**src/rtl/spi_arbiter.sv**
```systemverilog
// Two-requester arbiter in front of a single SPI byte controller.
// Round-robin grant, bus locking across multi-byte transactions, per-requester divider.
module spi_arbiter #(
    parameter logic [1:0]      DEFAULT_DIV = 2'd2,
    localparam int unsigned    DATA_W      = 8,
    localparam int unsigned    DIV_W       = 2
) (
    input  logic              clk,
    input  logic              rst,
    input  logic              req0,
    input  logic              req1,
    input  logic [DATA_W-1:0] data0,
    input  logic [DATA_W-1:0] data1,
    input  logic              dc0,
    input  logic              dc1,
    input  logic              end0,
    input  logic              end1,
    output logic              ack0,
    output logic              ack1,
    output logic              rvalid0,
    output logic              rvalid1,
    output logic [DATA_W-1:0] rdata,
    input  logic              cfg_wr0,
    input  logic              cfg_wr1,
    input  logic [DIV_W-1:0]  cfg_div0,
    input  logic [DIV_W-1:0]  cfg_div1,
    output logic              spi_start,
    output logic              spi_dc,
    output logic              spi_end_txn,
    output logic              spi_set_config,
    output logic [DATA_W-1:0] spi_data_in,
    output logic [DIV_W-1:0]  spi_divider,
    input  logic [DATA_W-1:0] spi_data_out,
    input  logic              spi_busy,
    output logic [1:0]        owner
);

    typedef enum logic [2:0] {IDLE, CONFIG, ISSUE, BUSY, HOLD} state_t;

    state_t              state_q, state_d;
    logic [1:0]          owner_q, owner_d;
    logic                ptr_q, ptr_d;
    logic                cfg_valid_q, cfg_valid_d;
    logic [DIV_W-1:0]    cur_div_q, cur_div_d;
    logic [DIV_W-1:0]    div0_q, div0_d, div1_q, div1_d;
    logic [DIV_W-1:0]    lat_div_q, lat_div_d;
    logic [DATA_W-1:0]   lat_data_q, lat_data_d;
    logic                lat_dc_q, lat_dc_d, lat_end_q, lat_end_d;
    logic [DATA_W-1:0]   rdata_q, rdata_d;
    logic                ack0_q, ack0_d, ack1_q, ack1_d;
    logic                rvalid0_q, rvalid0_d, rvalid1_q, rvalid1_d;
    logic                start_q, start_d, setcfg_q, setcfg_d;
    logic                busy_arm_q, busy_arm_d;
    logic                take, sel;

    // State and registered outputs
    always_ff @(posedge clk or posedge rst) begin
        if (rst) begin
            state_q     <= IDLE;
            owner_q     <= 2'b00;
            ptr_q       <= 1'b0;
            cfg_valid_q <= 1'b0;
            cur_div_q   <= DEFAULT_DIV;
            div0_q      <= DEFAULT_DIV;
            div1_q      <= DEFAULT_DIV;
            lat_div_q   <= DEFAULT_DIV;
            lat_data_q  <= '0;
            lat_dc_q    <= 1'b0;
            lat_end_q   <= 1'b0;
            rdata_q     <= '0;
            ack0_q      <= 1'b0;
            ack1_q      <= 1'b0;
            rvalid0_q   <= 1'b0;
            rvalid1_q   <= 1'b0;
            start_q     <= 1'b0;
            setcfg_q    <= 1'b0;
            busy_arm_q  <= 1'b0;
        end else begin
            state_q     <= state_d;
            owner_q     <= owner_d;
            ptr_q       <= ptr_d;
            cfg_valid_q <= cfg_valid_d;
            cur_div_q   <= cur_div_d;
            div0_q      <= div0_d;
            div1_q      <= div1_d;
            lat_div_q   <= lat_div_d;
            lat_data_q  <= lat_data_d;
            lat_dc_q    <= lat_dc_d;
            lat_end_q   <= lat_end_d;
            rdata_q     <= rdata_d;
            ack0_q      <= ack0_d;
            ack1_q      <= ack1_d;
            rvalid0_q   <= rvalid0_d;
            rvalid1_q   <= rvalid1_d;
            start_q     <= start_d;
            setcfg_q    <= setcfg_d;
            busy_arm_q  <= busy_arm_d;
        end
    end

    // Next-state and next-output logic
    always_comb begin
        state_d     = state_q;
        owner_d     = owner_q;
        ptr_d       = ptr_q;
        cfg_valid_d = cfg_valid_q;
        cur_div_d   = cur_div_q;
        div0_d      = cfg_wr0 ? cfg_div0 : div0_q;
        div1_d      = cfg_wr1 ? cfg_div1 : div1_q;
        lat_div_d   = lat_div_q;
        lat_data_d  = lat_data_q;
        lat_dc_d    = lat_dc_q;
        lat_end_d   = lat_end_q;
        rdata_d     = rdata_q;
        ack0_d      = 1'b0;
        ack1_d      = 1'b0;
        rvalid0_d   = 1'b0;
        rvalid1_d   = 1'b0;
        start_d     = 1'b0;
        setcfg_d    = 1'b0;
        busy_arm_d  = 1'b0;
        take        = 1'b0;
        sel         = 1'b0;

        case (state_q)
            IDLE: begin
                if (req0 || req1) begin
                    take = 1'b1;
                    sel  = (req0 && req1) ? ptr_q : req1;
                    if (req0 && req1) ptr_d = ~sel;
                    owner_d = sel ? 2'b10 : 2'b01;
                    // Snapshot the pre-write divider so a same-cycle cfg write waits for the next grant
                    lat_div_d = sel ? div1_q : div0_q;
                    state_d = (!cfg_valid_q || lat_div_d != cur_div_q) ? CONFIG : ISSUE;
                end
            end
            CONFIG: begin
                setcfg_d    = 1'b1;
                cur_div_d   = lat_div_q;
                cfg_valid_d = 1'b1;
                state_d     = ISSUE;
            end
            ISSUE: begin
                start_d = 1'b1;
                state_d = BUSY;
            end
            BUSY: begin
                // spi_busy is not yet valid in the cycle spi_start is presented
                busy_arm_d = 1'b1;
                if (busy_arm_q && !spi_busy) begin
                    rdata_d   = spi_data_out;
                    rvalid0_d = owner_q[0];
                    rvalid1_d = owner_q[1];
                    if (lat_end_q) begin
                        owner_d = 2'b00;
                        state_d = IDLE;
                    end else begin
                        state_d = HOLD;
                    end
                end
            end
            HOLD: begin
                sel = owner_q[1];
                if (sel ? req1 : req0) begin
                    take    = 1'b1;
                    state_d = ISSUE;
                end
            end
            default: state_d = IDLE;
        endcase

        if (take) begin
            lat_data_d = sel ? data1 : data0;
            lat_dc_d   = sel ? dc1 : dc0;
            lat_end_d  = sel ? end1 : end0;
            ack0_d     = ~sel;
            ack1_d     = sel;
        end
    end

    assign owner          = owner_q;
    assign ack0           = ack0_q;
    assign ack1           = ack1_q;
    assign rvalid0        = rvalid0_q;
    assign rvalid1        = rvalid1_q;
    assign rdata          = rdata_q;
    assign spi_start      = start_q;
    assign spi_set_config = setcfg_q;
    assign spi_data_in    = lat_data_q;
    assign spi_dc         = lat_dc_q;
    assign spi_end_txn    = lat_end_q;
    assign spi_divider    = cur_div_q;

endmodule

```
**config.mk**
```make
export PLATFORM = asap7
export DESIGN_NAME = spi_arbiter
export DESIGN_NICKNAME = d
export VERILOG_FILES = /design/src/rtl/spi_arbiter.sv
export SDC_FILE = /design/constraint.sdc
export NUM_CORES = 1
export LEC_CHECK = 0
export BUFFER_PORTS_ARGS = -buffer_cell BUFx2_ASAP7_75t_R
export CAP_MARGIN = 20
export CORE_ASPECT_RATIO = 0.5
export CORE_MARGIN = 1
export CORE_UTILIZATION = 46
export CORNER = TC
export DETAILED_ROUTE_END_ITERATION = 8
export PLACE_DENSITY = 0.78
export SYNTH_ARGS = -nofsm -noshare
export SYNTH_HDL_FRONTEND = slang
export SYNTH_SLANG_ARGS = --single-unit
```
**constraint.sdc**
```tcl
# times in ps, capacitances in fF
create_clock -name clk -period 288 [get_ports clk]
set_clock_uncertainty 5 [all_clocks]
set_input_delay 57.6 -clock clk [delete_from_list [all_inputs] [get_ports clk]]
set_output_delay 57.6 -clock clk [all_outputs]
set_load 2 [all_outputs]
```
# Word level (Yosys, flattened, before mapping)
# Index checks and enable logic that the tools add are counted.
classes:
  eq_ne: 9
  mux: 31
  bitwise_logic: 2
  n_reduce_logical: 13
op_table:
  columns: ["operator", "n"]
  rows:
  - ["1-bit 2-to-1 mux", 16]
  - ["3-bit one-hot mux with 5 select lines", 1]
  - ["2-bit 2-to-1 mux", 6]
  - ["3-bit 2-to-1 mux", 4]
  - ["8-bit 2-to-1 mux", 1]
  - ["2-bit inequality test, second input constant", 4]
  - ["3-bit by 2-bit == test with 1-bit output, second input constant", 2]
  - ["3-bit AND reduction", 2]
  - ["1-bit one-hot mux with 2 select lines", 2]
  - ["2-bit one-hot mux with 2 select lines", 1]
  - ["2-bit AND reduction", 2]
  - ["4-bit AND reduction", 1]
  - ["3-bit by 1-bit == test with 1-bit output, second input constant", 1]
  - ["3-bit == test, second input constant", 1]
  - ["3-bit logical NOT", 1]
  - ["1-bit logical AND", 2]
  - ["1-bit logical NOT", 2]
  - ["1-bit logical OR", 2]
  - ["2-bit inequality test", 1]
  - ["1-bit NOT", 2]
  - ["2-bit nonzero test", 1]
word_totals:
  ff_bits: 40
  in_bits: 39
  output_inout_bits: 28
  elab_cells: 74

# Longest topological paths before layout
# Gate-level depths: netlist (run 1).
depth:
  ltp_word: 8
  mapped_depth: 6
  mapped_depth_nobuf: 6

# Least setup slack after synthesis (run 1)
# OpenSTA, ideal clock, no wires.
synth_path:
  path_type: "flip-flop to flip-flop"
  startpoint: "register state_q[2]"
  endpoint: "register rvalid1_q (netlist: rvalid1)"
  arrival_ps: 217.0
  setup_slack_ps: 42.4
  stages_incl_launch_ff: 7
  path_buffers: 2
  cell_sequence: "DFFASRHQNx1 INVx2 OR3x1 OR3x1 BUFx3 BUFx6f NOR2x1"
synth_between:
  elab_chain_cells: 2
synth_rtl:
  columns: ["element", "line", "rtl"]
  rows:
  - ["start, declared", "40", "state_t state_q, state_d;"]
  - ["start signal, assigned", "79", "state_q <= state_d;"]
  - ["3-bit by 2-bit == test with 1-bit output", "125", "case (state_q)"]
  - ["1-bit 2-to-1 mux", "125", null]
  - ["via rvalid1_d", "51", "logic rvalid0_q, rvalid0_d, rvalid1_q, rvalid1_d;"]
  - ["end signal, assigned", "94", "rvalid1_q <= rvalid1_d;"]
  - ["end, declared", "51", null]
# The timed path passes the listed nets, and every way through them passes these cells.
# A chain may end at the register's enable or synchronous reset.

# Worst setup path after layout (run 1)
layout_path:
  startpoint: "register state_q[2]"
  endpoint: "register rdata_q[3] (netlist: rdata[3])"
layout_between:
  elab_chain_cells: 2
layout_rtl:
  columns: ["element", "line", "rtl"]
  rows:
  - ["3-bit by 2-bit == test with 1-bit output", "125", null]
  - ["2-bit AND reduction (no source line)", null, null]
  - ["end signal, assigned", "90", "rdata_q <= rdata_d;"]
  - ["end, declared", "49", "logic [DATA_W-1:0] rdata_q, rdata_d;"]
# Every way passes these cells.

==> results of run 1 <==
## metal layers
layer	track usage	part of all wire	vias to the layer above	routed length (um)
M1	-	-	785	-
M2	0.1385	0.34	1080	182
M3	0.1364	0.47	141	253
M4	0.03259	0.11	53	57
M5	0.02756	0.073	0	39
M6	0	0	0	0
M7	0	0	-	0
## cells in the mapped netlist (3+ instances only)
library cell | instances | area [um^2]
AO222x2 | 10 | 1.750
BUFx2 | 4 | 0.2916
AND4x1 | 3 | 0.3062
AOI21x1 | 3 | 0.3499
AO21x1 | 6 | 0.5249
DFFASRHQNx1 | 40 | 15.16
OA211x2 | 3 | 0.3499
NAND2x1 | 20 | 1.750
NOR2x1 | 6 | 0.5249
OR3x1 | 7 | 0.6124
INVx1 | 37 | 1.618
AND3x1 | 5 | 0.4374
OA21x2 | 20 | 2.041
## stage by stage
step	cells	instance area (um^2)	power (mW)	util
global placement	326	35.34	0.6568	0.5970
CTS	334	36.20	0.7654	0.6116
finish	334	36.20	0.7608	0.6116
detailed placement	326	35.34	0.6632	0.5970
global route	334	36.20	0.7890	0.6116
floorplan	223	29.68	0.5757	-
## layout by cell type, fill, tap and decap left out, drive strengths merged, types with 3 or more instances in the layout
cell	netlist	final
AND3	5	5
AND4	3	3
AO21	6	6
AO222	10	10
AOI21	3	3
BUF	8	78
DFFASRHQN	40	40
INV	39	40
NAND2	20	20
NOR2	6	6
OA21	20	20
OA211	3	3
OR3	7	7
TIEHI	1	40
## state kept, by name (all words and copies together) (netlist names), 2 cells and up
name / flops
div0_q: 2
lat_div_q: 2
spi_divider: 2
owner: 2
spi_data_in: 8
state_q: 3
rdata: 8
div1_q: 2
## kinds of logic after synthesis
family	count (synthesis)	share of synthesized area
AND/OR/NAND/NOR	48	0.1579
buffers and inverters	47	0.08911
AO/OA/AOI/OAI	44	0.1876
flip-flops	40	0.5419
XOR/XNOR	3	0.01720
adder cells (fa/ha/maj)	1	0.004690
other	1	0.001563
## power by group through the flow
stage | clock network, mW | logic, mW | registers [mW]
after floorplan | 0 | 0.277 | 0.299
after global placement | 0 | 0.353 | 0.303
after detailed placement | 0 | 0.358 | 0.305
after CTS | 0.106 | 0.359 | 0.300
after global routing | 0.110 | 0.375 | 0.304
final | 0.104 | 0.357 | 0.300
## path summary, 6_finish.rpt
path                                      endpoint  slack (ps)  cells after the start
setup / recovery              rdata[3]$_DFFE_PP0P_          17                      6
hold / removal               div0_q[1]$_DFFE_PP1P_          17                      2
setup reg to reg              rdata[3]$_DFFE_PP0P_          17                      6
hold reg to reg            cfg_valid_q$_DFFE_PP0P_          51                      1
max in group asynchronous     rdata[5]$_DFFE_PP0P_         177                      3
min in group asynchronous     rdata[4]$_DFFE_PP0P_          19                      2
## cell type report
type	instances	area, um^2
fillers	341	22.99
flip-flops and latches	40	15.16
multi-input cells	96	10.28
repair buffers	71	5.249
tie cells	40	1.750
inverters	39	1.735
well taps	40	1.166
clock buffers	7	0.7873
clock inverters	1	0.07290
## critical path, cell delays in order, from the launching register on
cell and delay, ps:
DFFASRHQNx1 76, INVx2 21, OR3x1 39, OR3x1 32, BUFx3 36, NAND2x1 19
OA21x2 23
==> out/qor.csv, run 1 <==
stage,metric,value,unit
timing,timing.hold.ws,16.82,ps
global_routing,grt_pass1_vias,1988,
final_layout,nNetsFinal,332,
run_status,status,"finished, final reports clean",
pwr,combPwrFrac,0.469,
setup_path,critPathRequiredTime,322,ps
pwr,power_frac_clock,0.137,
placement,place.gp.congestion,0.5237,
global_routing,grt_max_degree,19,
final_layout,layout-drive-gt1-share,0.4150,
routing,firstDrtPassIters,3,
routing,wl_per_cell,1.596,um
min_path,worstHoldStart,cfg_div0[1],
die,num_rows,20,
synth,async_flop_share,1.000,
setup_path,arrival,305,ps
placement,dp_hpwl,436.2,um
global_routing,grt_pass1_wl,860,um
min_path,hold_class,input pin to flip-flop,
timing,worst_slack,16.96,ps
clock_tree,clk_latency,56,ps
routing,drc,0,
routing,routed_wl,533,um
setup_path,crit_start,state_q[2]$_DFFE_PP0P_,
clock_tree,holdBufCountCts,0,
clock_tree,h-tree-depth,2,
pwr,power_density,21020,mW/mm^2
timing,rsz0062_at_grt,false,
routing,vias,2059,
routing,drt-initial-drc-count,51,
clock_tree,postCtsSetupBuffers,0,
job,max_cap_viol_count,0,
synth,syn_area,27.98,um^2
timing,final_hold_viol_count,0,
clock_tree,clk_pin_slew,24,ps
pwr,seq_power_share,0.394,
pwr,p_leak,23.22,nW
clock_tree,cts_tree,done,
clock_tree,cts.sinks,40,
setup_path,cp_max_fo,18,
pwr,internal_power,0.4902,mW
clock_tree,cts.path.max_buffers,2,
die,start_util,0.4727,
pwr,p_sw,0.2706,mW
pwr,switching_share,0.3557,
die,fp.dieW,13.03,um
timing,finalCritPeriodShare,0.9411,
timing,tightest_slew,118.0,ps
timing,slew_headroom,0.6313,
synth,synth-main-ff-cell,DFFASRHQNx1,
global_routing,grt_overflow_total,0,
synth,synthCells,184,
synth,synthDistinctLibCells,28,
placement,place_ws,24.20,ps
timing,timing.fmax,3689,MHz
clock_tree,cts_inserted_buffers,5,
final_layout,diodes,0,
clock_tree,cts_resized,0,
routing,ant_nets,0,
setup_path,path_class,flip-flop to flip-flop,
synth,ys_seq_elements,40,
die,core_area,59.19,um^2
synth,seq_area_frac_synth,0.5419,
global_routing,track_usage,0.06788,
placement,portBuffers,66,
final_layout,area_growth,29.39,%
die,die-area,97.91,um^2
setup_path,endpoint_kind,flip-flop,
synth,avgSynthCellArea,0.1521,um^2
clock_tree,root_buffer,BUFx4,
timing,slew_violations,0,
pwr,peakVddDrop,9566,uV
setup_path,crit-reg2reg-launch,state_q[2]$_DFFE_PP0P_,
die,boundaryPins,67,
timing,setup_viol,0,
die,die_h,7.515,um
synth,yosys_warnings,1,
timing,fin_crit,271.0,ps
timing,fin_setup_tns,0,ps
setup_path,crit_path_start_kind,flip-flop,
routing,vias_per_cell,6.165,
No activity file was read; power rests on OpenSTA's default activity.
==> inputs of run 2 (changes only) <==
--- a/config.mk
+++ b/config.mk
@@ -9,10 +9,10 @@
 export CAP_MARGIN = 20
 export CORE_ASPECT_RATIO = 0.5
 export CORE_MARGIN = 1
-export CORE_UTILIZATION = 46
+export CORE_UTILIZATION = 52
 export CORNER = TC
 export DETAILED_ROUTE_END_ITERATION = 8
-export PLACE_DENSITY = 0.78
+export PLACE_DENSITY = 0.86
 export SYNTH_ARGS = -nofsm -noshare
 export SYNTH_HDL_FRONTEND = slang
 export SYNTH_SLANG_ARGS = --single-unit
==> run 2 against run 1 <==
Design area down 1.6%. Wire length up 0.75%. Total power is 3.6% lower. Non-clock buffer count is 2 lower. Combinational power about the same. Count of clock-buffer cells in the layout fell by 2. Core utilization is 9.9 points higher.
==> out/qor.csv, run 2 (synthesis results as in run 1) <==
stage,metric,value,unit,change
setup_path,reg2reg_depth,6,,unchanged
clock_tree,cts_resized,0,,unchanged
setup_path,path_class,flip-flop to flip-flop,,
global_routing,grt_pass1_wl,881,um,+2.4%
timing,fin_crit,274.0,ps,+2.938 ps
routing,vias_per_cell,6.274,,+1.8%
pwr,power_density,20590,mW/mm^2,-2.0%
clock_tree,postCtsSetupBuffers,0,,unchanged
timing,timing.fmax,3650,MHz,-1.1%
setup_path,worstSetupPathDepth,6,,unchanged
routing,drc,0,,unchanged
clock_tree,cts.sinks,40,,unchanged
timing,finalCritPeriodShare,0.9513,,+0.01020
setup_path,cp_slowest_stage_delay,80,ps,+4 ps
die,core_area,50.13,um^2,-15%
final_layout,final-instance-count-excl-fill,328,,-1.8%
final_layout,area_growth,27.36,%,
routing,ant_nets,0,,unchanged
clock_tree,clk_pin_slew,39,ps,+15 ps
min_path,worstHoldPathCells,2,,unchanged
routing,drt-initial-drc-count,32,,-37%
die,die-area,88.92,um^2,-9.2%
die,die_h,7.187,um,-4.4%
setup_path,endpoint_kind,flip-flop,,
timing,slew_violations,0,,unchanged
timing,rsz0062_at_grt,false,,
timing,tightest_slew,130.0,ps,+12.03 ps
setup_path,cp_max_fo,18,,unchanged
global_routing,grt_max_degree,41,,+22
final_layout,seqCellArea,15.16,um^2,unchanged
clock_tree,cts_tree,done,,
placement,portBuffers,66,,unchanged
routing,vias,2058,,-0.049%
setup_path,cp_cell_sequence,INVx2 -> OR3x1 -> OR3x1 -> BUFx3 -> NAND2x1 -> OA21x2,,
global_routing,grt_pass1_vias,2116,,+6.4%
routing,wl_per_cell,1.637,um,+2.6%
timing,final_hold_viol_count,0,,unchanged
final_layout,postLayoutCoreUtil,0.7109,,+0.09930
global_routing,track_usage,0.07711,,+0.009233
final_layout,layout_commonest_cell,BUFx2,,
final_layout,layout-drive-gt1-share,0.4110,,-0.004007
setup_path,worst-path-buf-inv,2,,unchanged
clock_tree,root_buffer,BUFx2,,
global_routing,grt_overflow_total,0,,unchanged
final_layout,layout_common_cells,"BUFx2, DFFASRHQNx1, TIEHIx1, INVx1",,
routing,routed_wl,537,um,+0.75%
placement,dp_hpwl,426.5,um,-2.2%
pwr,peakVddDrop,8531,uV,-11%
setup_path,critPathSlowestCell,DFFASRHQNx1,,
setup_path,critPathRequiredTime,321,ps,about the same
die,fp.dieW,12.37,um,-5.0%
clock_tree,cts.path.max_buffers,2,,unchanged
routing,firstDrtPassIters,4,,+1
clock_tree,clk_latency,54,ps,about the same
die,start_util,0.5582,,+0.08552
timing,fin_setup_tns,0,ps,unchanged
run_status,status,"finished, final reports clean",,
pwr,p_leak,22.54,nW,-2.9%
final_layout,multi_input_area,10.28,um^2,unchanged
final_layout,nNetsFinal,330,,-0.60%
final_layout,diodes,0,,unchanged
die,num_rows,18,,-10%
setup_path,cp_common_cell,OR3x1,,
die,boundaryPins,67,,unchanged
setup_path,arrival,307,ps,+2 ps
timing,setup_viol,0,,unchanged
job,max_cap_viol_count,0,,unchanged
min_path,hold_class,input pin to flip-flop,,
timing,slew_headroom,0.5937,,-0.03760
final_layout,fillers,269,,-21%
clock_tree,holdBufCountCts,0,,unchanged
clock_tree,h-tree-depth,2,,unchanged
placement,place.gp.congestion,0.5183,,-1.0%
setup_path,crit_family,simple AND/OR/NAND/NOR gates,,
placement,place_inst,320,,-1.8%
setup_path,crit_path_start_kind,flip-flop,,
clock_tree,cts_inserted_buffers,5,,unchanged
[run 2: changes by cell type in the layout (fill, tap and decap cells not counted)]
cell / change
BUFx4: -5
BUFx2: +4
BUFx3: -2
INVx3: +2
BUFx10: -1
[run 2: report_power, final]
part / internal (mW) / leakage, nW / switching [mW]
clock: 0.0221 / 0.571 / 0.0558
combinational: 0.187 / 15.0 / 0.170
sequential: 0.251 / 7.00 / 0.0480
total: 0.460 / 22.5 / 0.274
[run 2: metrics by stage]
| stage | power (mW) | setup WS (ps) | instance area (um^2) | hold slack [ps] |
|---|---|---|---|---|
| 3_5_place_dp | 0.6628 | 23.23 | 35.05 | 51.51 |
| 2_1_floorplan | 0.5757 | 42.45 | 29.68 | 48.72 |
| 6_report | 0.7337 | 14.02 | 35.63 | 12.97 |
| 5_1_grt | 0.7604 | 8.246 | 35.63 | 9.028 |
| 4_1_cts | 0.7371 | 16.37 | 35.63 | 11.97 |
| 3_3_place_gp | 0.6555 | 28.76 | 35.05 | 51.49 |
[run 2: layout make-up]
| class | instances | share of cell area |
|---|---|---|
| Clock buffer | 5 | 0.01023 |
| Inverter | 39 | 0.04869 |
| Tap cell | 36 | 0.02946 |
| Clock inverter | 3 | 0.006137 |
| Multi-Input combinational cell | 96 | 0.2885 |
| Timing Repair Buffer | 69 | 0.1424 |
| Sequential cell | 40 | 0.4255 |
| Tie cell | 40 | 0.04910 |
[run 2: final timing paths]
| check | to | startpoint | slack (ps) |
|---|---|---|---|
| setup / recovery | rdata[6]$_DFFE_PP0P_ | state_q[2]$_DFFE_PP0P_ | 14 |
| hold / removal | rdata[7]$_DFFE_PP0P_ | spi_data_out[7] | 13 |
| setup reg to reg | rdata[6]$_DFFE_PP0P_ | state_q[2]$_DFFE_PP0P_ | 14 |
| hold reg to reg | rvalid0$_DFF_PP0_ | owner[0]$_DFFE_PP0P_ | 50 |
| max in group asynchronous | div0_q[1]$_DFFE_PP1P_ | rst | 171 |
| min in group asynchronous | rdata[0]$_DFFE_PP0P_ | rst | 32 |
[run 2: per-layer routing]
layer / vias to the layer above / global-route usage / wire (um) / part of all wire
M7: - / 0 / 0 / 0
M6: 0 / 0 / 0 / 0
M5: 2 / 0.05121 / 54 / 0.10
M4: 51 / 0.02805 / 54 / 0.10
M3: 144 / 0.1532 / 254 / 0.47
M2: 1080 / 0.1496 / 173 / 0.32
M1: 781 / - / - / -
==> inputs of run 3 (changes only) <==
--- a/config.mk
+++ b/config.mk
@@ -9,10 +9,10 @@
 export CAP_MARGIN = 20
 export CORE_ASPECT_RATIO = 0.5
 export CORE_MARGIN = 1
-export CORE_UTILIZATION = 52
+export CORE_UTILIZATION = 30
 export CORNER = TC
 export DETAILED_ROUTE_END_ITERATION = 8
-export PLACE_DENSITY = 0.86
+export PLACE_DENSITY = 0.58
 export SYNTH_ARGS = -nofsm -noshare
 export SYNTH_HDL_FRONTEND = slang
 export SYNTH_SLANG_ARGS = --single-unit
==> constraint.sdc (replaced) <==
# times in ps, capacitances in fF
create_clock -name clk -period 288 [get_ports clk]
set_clock_uncertainty 5 [all_clocks]
set_input_delay 0 -clock clk [delete_from_list [all_inputs] [get_ports clk]]
set_output_delay 0 -clock clk [all_outputs]
set_load 2 [all_outputs]
==> run 3 against run 2 <==
Setup slack worse by 9.2 ps. Clock power increased by 40%. Count of clock-buffer cells in the layout grew 2. Core utilization fell by 22 points. Cell count is 34% higher. First-iteration DRC count increased by 9.4%. Sequential cell count did not move. Hold slack got worse by 8.3 ps. Maximum frequency fell by 3.2%. Via count rose by 20%. Sequential share of layout area fell by 7.8 points. Design area increased by 22%. Critical path type unchanged. Critical endpoint is now rdata[1]$_DFFE_PP0P_. Largest cell class unchanged. Largest power group unchanged.
==> out/qor.csv, run 3 (synthesis results as in run 1) <==
stage,metric,value,unit,change
setup_path,crit_family,simple AND/OR/NAND/NOR gates,,
clock_tree,root_buffer,BUFx4,,
routing,wl_m2,240,um,+39%
setup_path,cp_cell_sequence,INVx2 -> OR3x1 -> OR3x1 -> BUFx3 -> NAND2x1 -> OA21x2 -> BUFx2,,
min_path,hold_class,input pin to async pin,,
die,start_util,0.3173,,-0.2409
final_layout,layout_common_cells,"BUFx2, DFFASRHQNx1, TIEHIx1, INVx1",,
setup_path,critPathRequiredTime,323,ps,+2 ps
pwr,p_sw,0.2889,mW,+5.6%
final_layout,fillers,462,,+72%
routing,firstDrtPassIters,2,,-2
timing,slew_violations,0,,unchanged
run_status,status,"finished, final reports clean",,
clock_tree,clk_latency,56,ps,+2 ps
setup_path,arrival,318,ps,+11 ps
setup_path,cp_slowest_stage_delay,73,ps,-7 ps
die,num_rows,24,,+6
timing,tightest_slew,155.1,ps,+25.09 ps
final_layout,layout-drive-gt1-share,0.5601,,+0.1491
final_layout,layout_commonest_cell,BUFx2,,
die,fp.dieW,15.66,um,+27%
setup_path,crit_path_start_kind,flip-flop,,
global_routing,grt_pass1_vias,2463,,+16%
timing,timing.fmax,3532,MHz,-3.2%
placement,place.gp.congestion,0.5572,,+7.5%
die,die_h,8.829,um,+23%
final_layout,postLayoutCoreUtil,0.4942,,-0.2167
die,core_area,88.18,um^2,+76%
placement,place_inst,333,,+4.1%
routing,vias_per_cell,5.645,,-10%
pwr,power_density,19090,mW/mm^2,-7.3%
routing,routed-wl-m3,320,um,+26%
pwr,seq_power_share,0.361,,-0.047
setup_path,r2r_end,rdata[1]$_DFFE_PP0P_,,
timing,fin_crit,283.1,ps,+9.166 ps
die,boundaryPins,67,,unchanged
final_layout,seqCellArea,15.16,um^2,unchanged
timing,setup_viol,0,,unchanged
pwr,switching_share,0.3474,,-0.02560
routing,vias,2478,,+20%
setup_path,crit-reg2reg-launch,state_q[2]$_DFFE_PP0P_,,
global_routing,track_usage,0.05915,,-0.01796
placement,dp_hpwl,464.1,um,+8.8%
setup_path,reg2reg_depth,7,,+1
timing,final_hold_viol_count,0,,unchanged
setup_path,cp_max_fo,18,,unchanged
pwr,p_leak,30.10,nW,+34%
timing,finalCritPeriodShare,0.9831,,+0.03183
global_routing,grt_max_degree,19,,-54%
pwr,combPwrFrac,0.507,,+0.021
routing,drt-initial-drc-count,35,,+9.4%
final_layout,area_growth,55.76,%,
pwr,power_frac_clock,0.131,,+0.025
setup_path,endpoint_kind,flip-flop,,
clock_tree,clk_pin_slew,23,ps,-16 ps
setup_path,crit_start,state_q[2]$_DFFE_PP0P_,,
pwr,peakVddDrop,3770,uV,-56%
setup_path,critPathSlowestCell,DFFASRHQNx1,,
clock_tree,cts.sinks,40,,unchanged
routing,ant_nets,0,,unchanged
pwr,internal_power,0.5428,mW,+18%
setup_path,r2r_slack,5,ps,-9 ps
global_routing,grt_pass1_wl,1055,um,+20%
final_layout,multi_input_area,10.28,um^2,unchanged
placement,portBuffers,66,,unchanged
routing,wl_per_cell,1.490,um,-9.0%
global_routing,grt_overflow_total,0,,unchanged
routing,drc,0,,unchanged
clock_tree,cts_inserted_buffers,5,,unchanged
final_layout,diodes,0,,unchanged
routing,wl_m4,35,um,-35%
clock_tree,cts.path.max_buffers,2,,unchanged
setup_path,path_class,flip-flop to flip-flop,,
job,max_cap_viol_count,0,,unchanged
final_layout,nNetsFinal,429,,+30%
setup_path,cp_common_cell,OR3x1,,
clock_tree,cts_tree,done,,
setup_path,worst-path-buf-inv,3,,+1
die,die-area,138.2,um^2,+55%
routing,routed_wl,654,um,+22%
final_layout,final-instance-count-excl-fill,439,,+34%
clock_tree,h-tree-depth,2,,unchanged
timing,slew_headroom,0.5153,,-0.07842
[run 3: final cells by class]
type	instances	share of cell area
timing repair buffer	168	0.2827
multi-input combinational	96	0.2359
clock buffer	7	0.01974
tap	48	0.03212
clock inverter	1	0.001673
inverter	39	0.03981
sequential	40	0.3479
tie	40	0.04015
[run 3: worst max-delay path by stage]
stage | endpoint | slack [ps] | depth (start not counted)
CTS | rdata[6]$_DFFE_PP0P_ | 4 | 7
detailed placement | rdata[4]$_DFFE_PP0P_ | 24 | 6
global route | rdata[0]$_DFFE_PP0P_ | -0.1 | 7
finish | rdata[1]$_DFFE_PP0P_ | 5 | 7
floorplan | rvalid1$_DFF_PP0_ | 42 | 6
global placement | rdata[1]$_DFFE_PP0P_ | 30 | 6
[run 3: what timing repair did]
action,in CTS,in global routing
endpoints found under the setup margin,0,3
hold endpoints to repair,43,0
setup buffers,0,1
resized for setup,0,0
hold buffers,97,0
[run 3: power by group through the flow]
stage,Sequential [mW],Clock [mW],Combinational (mW)
after floorplan,0.299,0,0.277
after global placement,0.305,0,0.356
after detailed placement,0.305,0,0.360
after CTS,0.301,0.112,0.420
after global routing,0.305,0.117,0.440
final,0.301,0.109,0.422
[run 3: layer usage]
layer,track usage,share of wire,up-vias
M7,0,0,-
M6,0,0,0
M5,0.03311,0.089,2
M4,0.01881,0.054,55
M3,0.1220,0.49,121
M2,0.1150,0.37,1321
M1,-,-,979
[run 3: tightest hold or removal path, delay by kind of cell]
family | cells | cell delay (ps)
buffers and inverters | 4 | 104
[run 3: through the flow]
| stage | total power [mW] | hold slack, ps | instance area (um^2) | setup TNS [ps] | setup slack, ps |
|---|---|---|---|---|---|
| floorplan | 0.5757 | 5.494 | 29.68 | 0 | 42.45 |
| global placement | 0.6605 | 22.06 | 35.49 | 0 | 29.72 |
| detailed placement | 0.6649 | 22.40 | 35.49 | 0 | 23.88 |
| CTS | 0.8329 | 3.006 | 43.49 | 0 | 4.029 |
| global route | 0.8625 | 3.760 | 43.58 | -0.1085 | -0.1085 |
| finish | 0.8318 | 4.655 | 43.58 | 0 | 4.854 |
